[src/rtl/stream_in_matrix_ping_pong_pkg.sv]
`default_nettype none
// ============================================================================
//  Package    : stream_matrix_pkg
//  Description: Helpers shared by the matrix stream-out and stream-in blocks.
//               - cnt_w   : counter width for an index range of n values
//               - idx_row : row of row-major element k in a matrix of C columns
//               - idx_col : column of row-major element k
//               - bank_sel_e : ping-pong bank identifier
//  Revision   : 1.0 - initial release
// ============================================================================
package stream_matrix_pkg;

  typedef enum logic {
    BANK_0 = 1'b0,
    BANK_1 = 1'b1
  } bank_sel_e;

  function automatic int cnt_w(input int n);
    return (n <= 1) ? 1 : $clog2(n);
  endfunction

  function automatic int idx_row(input int k, input int cols);
    return k / cols;
  endfunction

  function automatic int idx_col(input int k, input int cols);
    return k % cols;
  endfunction

endpackage
`default_nettype wire

[src/rtl/stream_in_matrix_ping_pong_if.sv]
`default_nettype none
// ============================================================================
//  Interface  : stream_in_matrix_ping_pong_if
//  Description: Serial element link into the matrix collector plus the
//               completed-matrix outputs.
//    in_valid  : in_data carries one element this cycle
//    in_data   : BITS-wide element, row-major order
//    in_first  : with in_valid, marks element 0 of a matrix
//    out_valid : 1-cycle pulse, c holds a newly completed matrix
//    c         : completed R x C matrix, c[row][col]
//    frame_err : 1-cycle pulse, in_first arrived mid-frame
//  Modports   : master = element source / matrix consumer, slave = collector
//  Revision   : 1.0 - initial release
// ============================================================================
interface stream_in_matrix_ping_pong_if #(
  parameter int BITS = 8,
  parameter int R    = 3,
  parameter int C    = 3
);

  logic                             in_valid;
  logic [BITS-1:0]                  in_data;
  logic                             in_first;
  logic                             out_valid;
  logic [R-1:0][C-1:0][BITS-1:0]    c;
  logic                             frame_err;

  modport master (
    output in_valid,
    output in_data,
    output in_first,
    input  out_valid,
    input  c,
    input  frame_err
  );

  modport slave (
    input  in_valid,
    input  in_data,
    input  in_first,
    output out_valid,
    output c,
    output frame_err
  );

endinterface
`default_nettype wire

[src/rtl/stream_in_matrix_ping_pong_bank.sv]
`default_nettype none
// ============================================================================
//  Module     : matrix_bank_reg
//  Description: One R x C bank of BITS-wide element registers. A single
//               element addressed by (row, col) is written when wr_en is high.
//    clk    : clock
//    reset  : asynchronous active-high reset, clears every element
//    wr_en  : write enable
//    row    : row index of the element to write
//    col    : column index of the element to write
//    data   : element value
//    mat    : full matrix contents, mat[row][col]
//  Revision   : 1.0 - initial release
// ============================================================================
module matrix_bank_reg
  import stream_matrix_pkg::*;
#(
  parameter int BITS = 8,
  parameter int R    = 3,
  parameter int C    = 3
) (
  input  logic                          clk,
  input  logic                          reset,
  input  logic                          wr_en,
  input  logic [cnt_w(R)-1:0]           row,
  input  logic [cnt_w(C)-1:0]           col,
  input  logic [BITS-1:0]               data,
  output logic [R-1:0][C-1:0][BITS-1:0] mat
);

  localparam int c_RW = cnt_w(R);
  localparam int c_CW = cnt_w(C);

  logic [R-1:0][C-1:0][BITS-1:0] r_mat;

  // Per-element decode rather than a direct variable index, so that
  // single-row / single-column shapes need no special casing.
  always_ff @(posedge clk or posedge reset) begin
    if (reset) begin
      r_mat <= '0;
    end else begin
      for (int i = 0; i < R; i++) begin
        for (int j = 0; j < C; j++) begin
          if (wr_en && (row == c_RW'(i)) && (col == c_CW'(j))) begin
            r_mat[i][j] <= data;
          end
        end
      end
    end
  end

  assign mat = r_mat;

endmodule
`default_nettype wire

[src/rtl/stream_in_matrix_ping_pong.sv]
`default_nettype none
// ============================================================================
//  Module     : stream_in_matrix_ping_pong
//  Description: Serial-to-matrix collector with ping-pong storage. Row-major
//               elements fill the write bank; when the last element lands the
//               banks swap and the completed matrix is presented on c with a
//               1-cycle out_valid pulse. The read bank stays stable while the
//               next matrix fills the other bank.
//    clk   : clock, all state on posedge
//    reset : asynchronous active-high reset
//    bus   : slave side of stream_in_matrix_ping_pong_if
//            (in_valid, in_data, in_first -> out_valid, c, frame_err)
//  Revision   : 1.0 - initial release
// ============================================================================
module stream_in_matrix_ping_pong
  import stream_matrix_pkg::*;
#(
  parameter int BITS = 8,
  parameter int R    = 3,
  parameter int C    = 3
) (
  input  logic                          clk,
  input  logic                          reset,
  stream_in_matrix_ping_pong_if.slave   bus
);

  localparam int c_ELEMENTS = R * C;
  localparam int c_CNT_W    = cnt_w(c_ELEMENTS);
  localparam int c_ROW_W    = cnt_w(R);
  localparam int c_COL_W    = cnt_w(C);

  logic [c_CNT_W-1:0]            r_count;
  bank_sel_e                     r_wr_bank;
  logic                          r_out_valid;
  logic                          r_frame_err;

  logic [c_CNT_W-1:0]            w_k;
  logic                          w_last;
  logic [c_ROW_W-1:0]            w_row;
  logic [c_COL_W-1:0]            w_col;
  logic                          w_wr_en0;
  logic                          w_wr_en1;
  logic [R-1:0][C-1:0][BITS-1:0] w_bank0;
  logic [R-1:0][C-1:0][BITS-1:0] w_bank1;

  // in_first always restarts at element 0; a mid-frame restart simply
  // overwrites the write bank from the top, discarding the partial frame.
  assign w_k    = bus.in_first ? '0 : r_count;
  assign w_last = (w_k == c_CNT_W'(c_ELEMENTS - 1));
  assign w_row  = c_ROW_W'(idx_row(int'(w_k), C));
  assign w_col  = c_COL_W'(idx_col(int'(w_k), C));

  assign w_wr_en0 = bus.in_valid && (r_wr_bank == BANK_0);
  assign w_wr_en1 = bus.in_valid && (r_wr_bank == BANK_1);

  matrix_bank_reg #(
    .BITS (BITS),
    .R    (R),
    .C    (C)
  ) u_bank0 (
    .clk   (clk),
    .reset (reset),
    .wr_en (w_wr_en0),
    .row   (w_row),
    .col   (w_col),
    .data  (bus.in_data),
    .mat   (w_bank0)
  );

  matrix_bank_reg #(
    .BITS (BITS),
    .R    (R),
    .C    (C)
  ) u_bank1 (
    .clk   (clk),
    .reset (reset),
    .wr_en (w_wr_en1),
    .row   (w_row),
    .col   (w_col),
    .data  (bus.in_data),
    .mat   (w_bank1)
  );

  always_ff @(posedge clk or posedge reset) begin
    if (reset) begin
      r_count     <= '0;
      r_wr_bank   <= BANK_0;
      r_out_valid <= 1'b0;
      r_frame_err <= 1'b0;
    end else begin
      r_out_valid <= bus.in_valid && w_last;
      r_frame_err <= bus.in_valid && bus.in_first && (r_count != '0);
      if (bus.in_valid) begin
        if (w_last) begin
          r_count   <= '0;
          r_wr_bank <= (r_wr_bank == BANK_0) ? BANK_1 : BANK_0;
        end else begin
          r_count   <= w_k + c_CNT_W'(1);
        end
      end
    end
  end

  // The read bank is always the one not being written. The bank swap and
  // the out_valid pulse are registered on the same edge, so c and
  // out_valid change together.
  assign bus.c         = (r_wr_bank == BANK_0) ? w_bank1 : w_bank0;
  assign bus.out_valid = r_out_valid;
  assign bus.frame_err = r_frame_err;

endmodule
`default_nettype wire

[src/flat_wrapper.sv]
// flat-port wrapper written by rule: the top's interface ports become plain ports
module stream_in_matrix_ping_pong_flat import stream_matrix_pkg::*;
#(
  parameter int BITS = 8,
  parameter int R    = 3,
  parameter int C    = 3
)
  (clk, reset, bus_in_valid, bus_in_data, bus_in_first, bus_out_valid, bus_c, bus_frame_err);
  stream_in_matrix_ping_pong_if #(.BITS(BITS), .R(R), .C(C)) bus_i ();
  input  logic clk;
  input  logic reset;
  input wire logic [$bits(bus_i.in_valid)-1:0] bus_in_valid;
  input wire logic [$bits(bus_i.in_data)-1:0] bus_in_data;
  input wire logic [$bits(bus_i.in_first)-1:0] bus_in_first;
  output wire logic [$bits(bus_i.out_valid)-1:0] bus_out_valid;
  output wire logic [$bits(bus_i.c)-1:0] bus_c;
  output wire logic [$bits(bus_i.frame_err)-1:0] bus_frame_err;
  assign bus_i.in_valid = bus_in_valid;
  assign bus_i.in_data = bus_in_data;
  assign bus_i.in_first = bus_in_first;
  assign bus_out_valid = bus_i.out_valid;
  assign bus_c = bus_i.c;
  assign bus_frame_err = bus_i.frame_err;
  stream_in_matrix_ping_pong #(.BITS(BITS), .R(R), .C(C)) u_core (.clk(clk), .reset(reset), .bus(bus_i));
endmodule
[config.mk]
export PLATFORM = asap7
export DESIGN_NAME = stream_in_matrix_ping_pong_flat
export DESIGN_NICKNAME = d
export VERILOG_FILES = /design/src/rtl/stream_in_matrix_ping_pong_pkg.sv /design/src/rtl/stream_in_matrix_ping_pong_if.sv /design/src/rtl/stream_in_matrix_ping_pong_bank.sv /design/src/rtl/stream_in_matrix_ping_pong.sv /design/src/flat_wrapper.sv
export SDC_FILE = /design/constraint.sdc
export NUM_CORES = 1
export LEC_CHECK = 0
export ABC_AREA = 1
export BUFFER_PORTS_ARGS = -buffer_cell BUFx2_ASAP7_75t_R
export CORE_ASPECT_RATIO = 2
export CORE_MARGIN = 1.2
export CORE_UTILIZATION = 30
export CORNER = WC
export DETAILED_ROUTE_END_ITERATION = 8
export GPL_ROUTABILITY_DRIVEN = 0
export SYNTH_ARGS = -nofsm -noshare
export SYNTH_HDL_FRONTEND = slang
export SYNTH_SLANG_ARGS = --single-unit
[constraint.sdc]
# times in ps, capacitances in fF
create_clock -name clk -period 1360 [get_ports clk]
set_input_delay 272 -clock clk [delete_from_list [all_inputs] [get_ports clk]]
set_output_delay 272 -clock clk [all_outputs]
set_load 5 [all_outputs]
==> impl_metrics.csv, run 1 <==
group,metric,value,unit
run_status,status,"completed",
routing,m2_length,1020,um
setup_path,worstSetupEndpointType,"output pin",
pwr,power_density,3530,nW/um^2
grt,grt_pass1_vias,7642,
yosys,synthFlopType,"DFFASRHQNx1",
routing,m3_length,1440,um
grt,track_usage,6.27,%
yosys,synth_seq_cells,151,
run,cap_violations,0,
grt,grt_first_pass_wirelength,4210,um
pwr,p_leak,1310,nW
routing,drt_iter0_markers,190,
setup_path,critical_path_required,1088,ps
place,io_buffers,85,
setup_path,path_cells,"BUFx6f > NOR2x1 > AO21x1 > BUFx2",
final_layout,final_cell_mix,"DFFASRHQNx1, TIEHIx1, OAI21x1",
timing,setup_viol,0,
routing,first_pass_iters,3,
final_layout,final_layout_size_suffix_gt1_share,14.6,%
routing,route.detailed.drc,0,
setup_path,crit_path_top_delay_cell,"DFFASRHQNx1",
clock_network,numCtsBuffers,17,
routing,viasPerCell,6.19,
setup_path,crit_type,"reg2out",
clock_network,htreeDepth,4,
die,coreArea,420,sq um
routing,drt_wl_total,2720,um
setup_path,path_max_fanout,82,
clock_network,cts-root-buf,"BUFx8",
clock_network,clockBufferDepth,2,
timing,hold_ws,82.5,ps
routing,wl_per_cell,2.08,um
die,start_util,30.4,%
die,die_x,17.0,um
timing,grt_setup_unrepaired,"false",
routing,ant_nets,0,
timing,fmax,1190,MHz
timing,tightestPinTransition,262,ps
yosys,async_reset_ff_share,100,%
yosys,seq_area_frac_synth,44.9,%
die,die_area,535,sq um
clock_network,cts_tree,"done",
clock_network,post_cts_resized,0,
routing,vias,8079,
final_layout,num_antenna_cells,0,
timing,fin_skew,9.18,ps
worst_hold_path,hp-class,"reg2reg",
clock_network,clock_latency,114,ps
clock_network,postCtsSetupBuffers,0,
yosys,syn_inst,881,
timing,period_share,61.9,%
yosys,synthesis.area,127,sq um
die,die-height,31.5,um
yosys,ys_types,31,
place,hpwl,1850,um
timing,slew_headroom,18.2,%
clock_network,postCtsHoldBufs,0,
final_layout,area_delta_synth_final,17.2,%
timing,slew_viol_final,0,
timing,fin_tns_setup,0,ps
die,rows,107,
final_layout,num-fill-cells,2060,
yosys,syn_avg_cell_area,0.145,sq um
clock_network,clk_pin_slew,19,ps
setup_path,cp_slowest_stage_delay,160,ps
timing,layout_min_cycle_time,842,ps
timing,hold_violations,0,
setup_path,start_kind,"flop",
grt,grt_max_degree,83,
yosys,yosys_warnings,1,
pwr,power,528,uW
clock_network,cts.sinks,151,
grt,overflow,0,
die,io_pins,86,
setup_path,cp.arrival,570,ps
pwr,ir_drop,0.00111,V
final_layout,final_nets,1091,
routing,wl_m4,174,um
synthesized netlist by cell type (2+ instances only):
cell	count	area share (%)
DFFASRHQNx1	151	45
OAI21x1	132	12
INVx1	114	3.9
NAND2x1	101	6.9
NOR2x1	100	6.9
AO21x1	90	6.2
NAND3x1	82	10
BUFx2	51	2.9
NAND2x2	10	1.1
NOR2x2	7	0.80
BUFx6f	6	0.69
AND2x2	5	0.34
BUFx4f	5	0.46
BUFx3	4	0.27
AND3x1	2	0.14
AOI211x1	2	0.27
AOI21x1	2	0.18
INVx4	2	0.14
XNOR2x2	2	0.25
XOR2x2	2	0.25
final cells by class:
class,count,area [sq um],share of cell area (%)
inverter,117,5.31,3.56
sequential,151,57.2,38.3
multi-input combinational,545,59.2,39.7
clock buffer,24,6.55,4.39
tap,214,6.24,4.18
timing repair buffer,96,7.22,4.83
clock inverter,8,0.889,0.596
tie,151,6.60,4.42
per-layer routing:
metal  global-route usage (%)  vias to the layer above  part of all wire, %
M7                          0                        -                    0
M6                          0                        0                    0
M5                       1.98                        0                  2.9
M4                       1.55                       56                  6.4
M3                       13.4                      296                   53
M2                       13.4                     4684                   38
M1                          -                     3043                    -
through the flow:
step / setup WS (ps) / cell area, sq um / util, % / cells
floorplan: 366 / 134 / - / 1031
global placement: 482 / 142 / 33.8 / 1274
detailed placement: 478 / 142 / 33.8 / 1274
CTS: 518 / 149 / 35.6 / 1306
global route: 499 / 149 / 35.6 / 1306
finish: 518 / 149 / 35.6 / 1306
path summary, 6_finish.rpt:
path                                              startpoint  cells after the start                            endpoint  slack [ps]
setup / recovery                u_core.r_wr_bank$_DFFE_PP0P_                      4                           bus_c[11]         518
hold / removal             u_core.u_bank1.mat[6]$_DFFE_PP0P_                      1   u_core.u_bank1.mat[6]$_DFFE_PP0P_          83
setup reg to reg                u_core.r_wr_bank$_DFFE_PP0P_                      7  u_core.u_bank0.mat[36]$_DFFE_PP0P_         612
hold reg to reg            u_core.u_bank1.mat[6]$_DFFE_PP0P_                      1   u_core.u_bank1.mat[6]$_DFFE_PP0P_          83
max in group asynchronous                              reset                      3  u_core.u_bank0.mat[43]$_DFFE_PP0P_         932
min in group asynchronous                              reset                      2  u_core.u_bank1.mat[35]$_DFFE_PP0P_         202
kinds of logic (layout without fill, tap and decap cells):
family / Yosys count / after routing / share of synthesized area (%)
buf+inv: 184 / 245 / 8.55
compound gates: 230 / 230 / 19.1
flops: 151 / 151 / 44.9
other cells: 1 / 151 / 0.0343
simple gates: 311 / 311 / 26.9
xor+xnor: 4 / 4 / 0.503
state kept, by name, indices dropped and copies added, names as in the netlist:
signal                cells
u_core.bus.frame_err      1
u_core.r_count            4
u_core.bus.out_valid      1
u_core.u_bank1.mat       72
u_core.r_wr_bank          1
u_core.u_bank0.mat       72
critical path, delay by kind of cell (launching register included):
family,cells,cell delay [ps]
AOI/OAI and AO/OA,1,42
and+or+nand+nor,1,53
buffers and inverters,2,156
DFF,1,160
report_power, final:
group	internal, mW	switching (mW)
Combinational	0.0784	0.141
Clock	0.0819	0.0458
Sequential	0.152	0.0268
Total	0.312	0.214
(Power assumes the default switching activity.)
==> run 2: changes to the inputs <==
==> constraint.sdc (replaced) <==
# times in ps, capacitances in fF
create_clock -name clk -period 730 [get_ports clk]
set_input_delay 146 -clock clk [delete_from_list [all_inputs] [get_ports clk]]
set_output_delay 146 -clock clk [all_outputs]
set_load 5 [all_outputs]
==> impl_metrics.csv, run 2 (synthesis results as in run 1) <==
group,metric,value,unit
pwr,p_int,578,uW
routing,ant_nets,0,
place,place_area,142,sq um
place,hpwl,1830,um
run_status,status,"completed",
routing,vias,8165,
timing,setup_viol,0,
timing,slew_viol_final,0,
clock_network,postCtsHoldBufs,0,
pwr,p_sw_share,40.5,%
pwr,power_density,6510,nW/um^2
setup_path,start_kind,"flop",
routing,drt_wl_total,2680,um
clock_network,clk_pin_slew,18,ps
die,io_pins,86,
routing,drt_iter0_markers,141,
grt,track_usage,6.27,%
die,rows,107,
routing,viasPerCell,6.25,
clock_network,postCtsSetupBuffers,0,
grt,grt_first_pass_wirelength,4180,um
timing,fin_skew,7.54,ps
routing,wl_per_cell,2.05,um
setup_path,cp.arrival,718,ps
setup_path,ff2ff_setup_slack,85,ps
pwr,power,972,uW
final_layout,final_nets,1095,
clock_network,cts.sinks,151,
setup_path,worstSetupEndpointType,"flop",
setup_path,reg2reg_to,"u_core.u_bank0.mat[1]$_DFFE_PP0P_",
setup_path,crit_end,"u_core.u_bank0.mat[1]$_DFFE_PP0P_",
routing,first_pass_iters,4,
worst_hold_path,hp-class,"in2async",
timing,tightestPinTransition,227,ps
die,die_area,535,sq um
die,start_util,30.4,%
place,dp.cells,1278,
final_layout,postLayoutCellArea,149,sq um
setup_path,cp-startpoint,"u_core.r_count[2]$_DFFE_PP0P_",
timing,period_share,88.4,%
final_layout,multi_input_area,59.2,sq um
pwr,comb_power_share,42.4,%
die,die-height,31.5,um
final_layout,final_cell_mix,"DFFASRHQNx1, TIEHIx1, OAI21x1",
pwr,ir_drop,0.00220,V
die,die_x,17.0,um
pwr,power_frac_seq,34.0,%
clock_network,numCtsBuffers,17,
final_layout,num-fill-cells,2119,
place,io_buffers,85,
final_layout,area_delta_synth_final,17.2,%
clock_network,cts_tree,"done",
final_layout,seqCellArea,57.2,sq um
timing,layout_min_cycle_time,645,ps
die,coreArea,420,sq um
grt,overflow,0,
clock_network,clock_latency,113,ps
clock_network,post_cts_resized,0,
setup_path,path_max_fanout,24,
final_layout,fin_cells,1307,
timing,grt_setup_unrepaired,"false",
timing,fmax,1550,MHz
setup_path,worstRegToRegCells,11,
setup_path,crit_type,"reg2reg",
routing,route.detailed.drc,0,
timing,hold_violations,0,
run,cap_violations,0,
timing,slew_headroom,29.1,%
pwr,switching_power,393,uW
timing,fin_tns_setup,0,ps
clock_network,clockBufferDepth,2,
final_layout,num_antenna_cells,0,
clock_network,htreeDepth,4,
pwr,p_leak,1320,nW
clock_network,cts-root-buf,"BUFx8",
final_layout,final_layout_size_suffix_gt1_share,14.6,%
setup_path,r2r_start,"u_core.r_count[2]$_DFFE_PP0P_",
setup_path,critical_path_required,803,ps
pwr,clockPowerShare,23.5,%
grt,grt_max_degree,73,
grt,grt_pass1_vias,7572,
[run 2: cell count changes in the layout (fill, tap and decap cells not counted), sizes merged]
cell / delta
BUF: +3
INV: -1
CKINVDC: -1
[run 2: power groups by stage]
stage | clock network [mW] | registers (mW) | logic [mW]
after floorplan | 0 | 0.329 | 0.343
after global placement | 0 | 0.334 | 0.415
after detailed placement | 0 | 0.335 | 0.418
after CTS | 0.232 | 0.332 | 0.420
after global routing | 0.238 | 0.336 | 0.437
final | 0.229 | 0.331 | 0.412
[run 2: per-stage QoR]
stage	hold slack [ps]	util, %	setup WS, ps
floorplan	79.0	-	147
global placement	82.6	33.9	62.3
detailed placement	83.3	33.9	54.9
CTS	48.0	35.6	86.8
global route	47.4	35.6	63.7
finish	52.4	35.6	84.7
[run 2: final cells by class]
class                           instances  area share (%)
Clock buffer                           23            4.25
Clock inverter                          6           0.322
Timing Repair Buffer                  100            5.22
Tap cell                              214            4.18
Sequential cell                       151            38.3
Multi-Input combinational cell        545            39.7
Tie cell                              151            4.42
Inverter                              117            3.57
[run 2: worst min-delay path by stage]
stage | startpoint | endpoint | slack, ps | depth (start not counted)
after floorplan | u_core.u_bank1.mat[16]$_DFFE_PP0P_ | u_core.u_bank1.mat[16]$_DFFE_PP0P_ | 79 | 1
after CTS | reset | u_core.u_bank1.mat[17]$_DFFE_PP0P_ | 48 | 2
final | reset | u_core.u_bank1.mat[21]$_DFFE_PP0P_ | 52 | 2
after detailed placement | u_core.u_bank1.mat[56]$_DFFE_PP0P_ | u_core.u_bank1.mat[56]$_DFFE_PP0P_ | 83 | 1
after global routing | reset | u_core.u_bank1.mat[21]$_DFFE_PP0P_ | 47 | 2
after global placement | u_core.u_bank1.mat[17]$_DFFE_PP0P_ | u_core.u_bank1.mat[17]$_DFFE_PP0P_ | 83 | 1
[run 2: per-layer routing]
metal | global-route usage, % | vias to the layer above | wire [um]
M2 | 13.1 | 4742 | 972
M5 | 2.14 | 0 | 71
M4 | 1.54 | 59 | 199
M6 | 0 | 0 | 0
M3 | 13.6 | 316 | 1440
M1 | - | 3048 | -
M7 | 0 | - | 0
[run 2: worst max-delay path: stages (launching register included)]
cell,delay (ps)
DFFASRHQNx1,139
NOR2x2,51
NAND2x1,36
NAND2x1,28
NAND2x2,31
INVx1,35
NAND2x1,27
NAND2x1,31
OAI21x1,48
BUFx3,105
NAND3x1,36
OAI21x1,19
==> run 3: changes to the inputs <==
--- a/config.mk
+++ b/config.mk
@@ -9,10 +9,12 @@
 export BUFFER_PORTS_ARGS = -buffer_cell BUFx2_ASAP7_75t_R
 export CORE_ASPECT_RATIO = 2
 export CORE_MARGIN = 1.2
-export CORE_UTILIZATION = 30
+export CORE_UTILIZATION = 55
 export CORNER = WC
 export DETAILED_ROUTE_END_ITERATION = 8
 export GPL_ROUTABILITY_DRIVEN = 0
+export GPL_TIMING_DRIVEN = 0
+export PLACE_DENSITY = 0.79
 export SYNTH_ARGS = -nofsm -noshare
 export SYNTH_HDL_FRONTEND = slang
 export SYNTH_SLANG_ARGS = --single-unit
==> impl_metrics.csv, run 3 (synthesis results as in run 1) <==
group,metric,value,unit
die,die_x,13.2,um
pwr,power,999,uW
pwr,p_leak,1430,nW
setup_path,cp.buffers_inverters,4,
die,coreArea,228,sq um
timing,fin_skew,8.46,ps
clock_network,postCtsSetupBuffers,0,
setup_path,cpMostUsedCell,"BUFx2",
final_layout,num_antenna_cells,0,
clock_network,clock_latency,114,ps
routing,wl_per_cell,2.03,um
final_layout,final_layout_size_suffix_gt1_share,18.2,%
timing,slew_headroom,46.1,%
setup_path,r2r_start,"u_core.r_count[2]$_DFFE_PP0P_",
grt,overflow,0,
grt,grt_pass1_vias,7925,
clock_network,post_cts_resized,0,
timing,fmax,1520,MHz
routing,vias,8411,
clock_network,cts-root-buf,"BUFx8",
die,die-height,23.9,um
place,hpwl,1990,um
pwr,power_density,6550,nW/um^2
routing,first_pass_iters,4,
grt,grt_max_degree,58,
setup_path,worstRegToRegCells,12,
setup_path,path_cells,"BUFx2 > BUFx2 > BUFx2 > AO21x1 > BUFx2",
setup_path,reg2reg_to,"u_core.u_bank1.mat[63]$_DFFE_PP0P_",
grt,track_usage,10.5,%
routing,drt_iter0_markers,177,
setup_path,crit_type,"reg2out",
timing,hold_violations,0,
clock_network,postCtsHoldBufs,0,
final_layout,final_util,66.9,%
setup_path,start_kind,"flop",
setup_path,cp.arrival,514,ps
setup_path,crit_path_top_delay_cell,"DFFASRHQNx1",
grt,grt_first_pass_wirelength,4180,um
clock_network,cts_tree,"done",
setup_path,cp_slowest_stage_delay,103,ps
timing,tightestPinTransition,173,ps
die,rows,79,
die,die_area,315,sq um
setup_path,path_max_fanout,10,
final_layout,multi_input_area,59.2,sq um
timing,layout_min_cycle_time,660,ps
setup_path,worstSetupEndpointType,"output pin",
place,io_buffers,75,
final_layout,area_delta_synth_final,19.7,%
run_status,status,"completed",
clock_network,numCtsBuffers,17,
setup_path,crit_cells,5,
pwr,ir_drop,0.00364,V
final_layout,num-fill-cells,1257,
worst_hold_path,hp-class,"in2async",
routing,viasPerCell,6.48,
timing,period_share,90.4,%
timing,setup_viol,0,
run,cap_violations,0,
die,start_util,55.9,%
routing,drt_wl_total,2640,um
clock_network,clk_pin_slew,18,ps
setup_path,critical_path_required,584,ps
timing,slew_viol_final,0,
routing,ant_nets,0,
clock_network,cts.sinks,151,
die,io_pins,86,
clock_network,clockBufferDepth,2,
setup_path,cp_top_family,"buffers and inverters",
setup_path,crit_end,"bus_c[38]",
timing,fin_tns_setup,0,ps
clock_network,htreeDepth,4,
final_layout,final_cell_mix,"DFFASRHQNx1, TIEHIx1, OAI21x1",
setup_path,ff2ff_setup_slack,133,ps
timing,grt_setup_unrepaired,"false",
setup_path,cp-startpoint,"u_core.r_wr_bank$_DFFE_PP0P_",
final_layout,seqCellArea,57.2,sq um
routing,route.detailed.drc,0,
final_layout,final_nets,1140,
==> run 3: changes by cell type in the layout (fill, tap and decap cells not counted) <==
cell	previous run	this run
BUFx2	89	127
BUFx4f	0	5
BUFx8	3	8
BUFx5	3	0
INVx3	4	1
BUFx16f	16	18
BUFx6f	4	6
BUFx10	3	2
BUFx24	0	1
BUFx3	5	4
BUFx4	0	1
INVx4	3	4
==> run 3: worst min path at each step <==
stage / startpoint / end / slack [ps] / depth (start not counted)
2_1_floorplan: u_core.u_bank1.mat[16]$_DFFE_PP0P_ / u_core.u_bank1.mat[16]$_DFFE_PP0P_ / 79 / 1
3_3_place_gp: u_core.u_bank1.mat[22]$_DFFE_PP0P_ / u_core.u_bank1.mat[22]$_DFFE_PP0P_ / 81 / 1
3_5_place_dp: u_core.u_bank1.mat[13]$_DFFE_PP0P_ / u_core.u_bank1.mat[13]$_DFFE_PP0P_ / 83 / 1
4_1_cts: reset / u_core.u_bank1.mat[36]$_DFFE_PP0P_ / 48 / 2
5_1_grt: reset / u_core.u_bank1.mat[36]$_DFFE_PP0P_ / 47 / 2
6_report: reset / u_core.u_bank1.mat[36]$_DFFE_PP0P_ / 49 / 2
==> run 3: worst reg2reg max path, stage by stage (launching register included) <==
cell	delay, ps
DFFASRHQNx1	91
BUFx6f	41
NOR2x2	27
NAND2x1	25
OAI21x1	51
NOR2x1	35
OAI21x1	50
NAND2x1	43
BUFx6f	50
NOR2x2	46
BUFx4f	59
NAND2x1	23
OAI21x1	15
==> run 3: metrics by stage <==
step | setup slack, ps | std cells | hold WS [ps] | cell area (sq um)
2_1_floorplan | 147 | 1031 | 79.0 | 134
3_3_place_gp | 91.7 | 1264 | 81.5 | 144
3_5_place_dp | 93.4 | 1267 | 82.7 | 145
4_1_cts | 71.5 | 1298 | 48.3 | 153
5_1_grt | 54.6 | 1298 | 46.5 | 153
6_report | 69.9 | 1298 | 49.0 | 153
==> run 3: where the power goes <==
part	switching, mW	leakage [nW]	internal, mW	total, mW
Sequential	0.0473	381	0.283	0.331
Combinational	0.270	892	0.156	0.427
Clock	0.0812	155	0.160	0.241
Total	0.399	1430	0.598	0.999
==> run 3: layout make-up <==
type / instances / share of cell area, %
Clock buffer: 27 / 4.60
Buffer: 67 / 3.69
Tap cell: 158 / 3.02
Sequential cell: 151 / 37.5
Timing Repair Buffer: 78 / 4.29
Tie cell: 151 / 4.33
Multi-Input combinational cell: 545 / 38.8
Clock inverter: 4 / 0.229
Inverter: 117 / 3.50
==> run 3: metal layers <==
metal | up-vias | wire, um | GRT usage (%)
M7 | - | 0 | 0
M6 | 0 | 0 | 0
M5 | 0 | 88 | 2.88
M4 | 72 | 212 | 2.53
M3 | 444 | 1540 | 25.3
M2 | 4755 | 801 | 19.9
M1 | 3140 | - | -
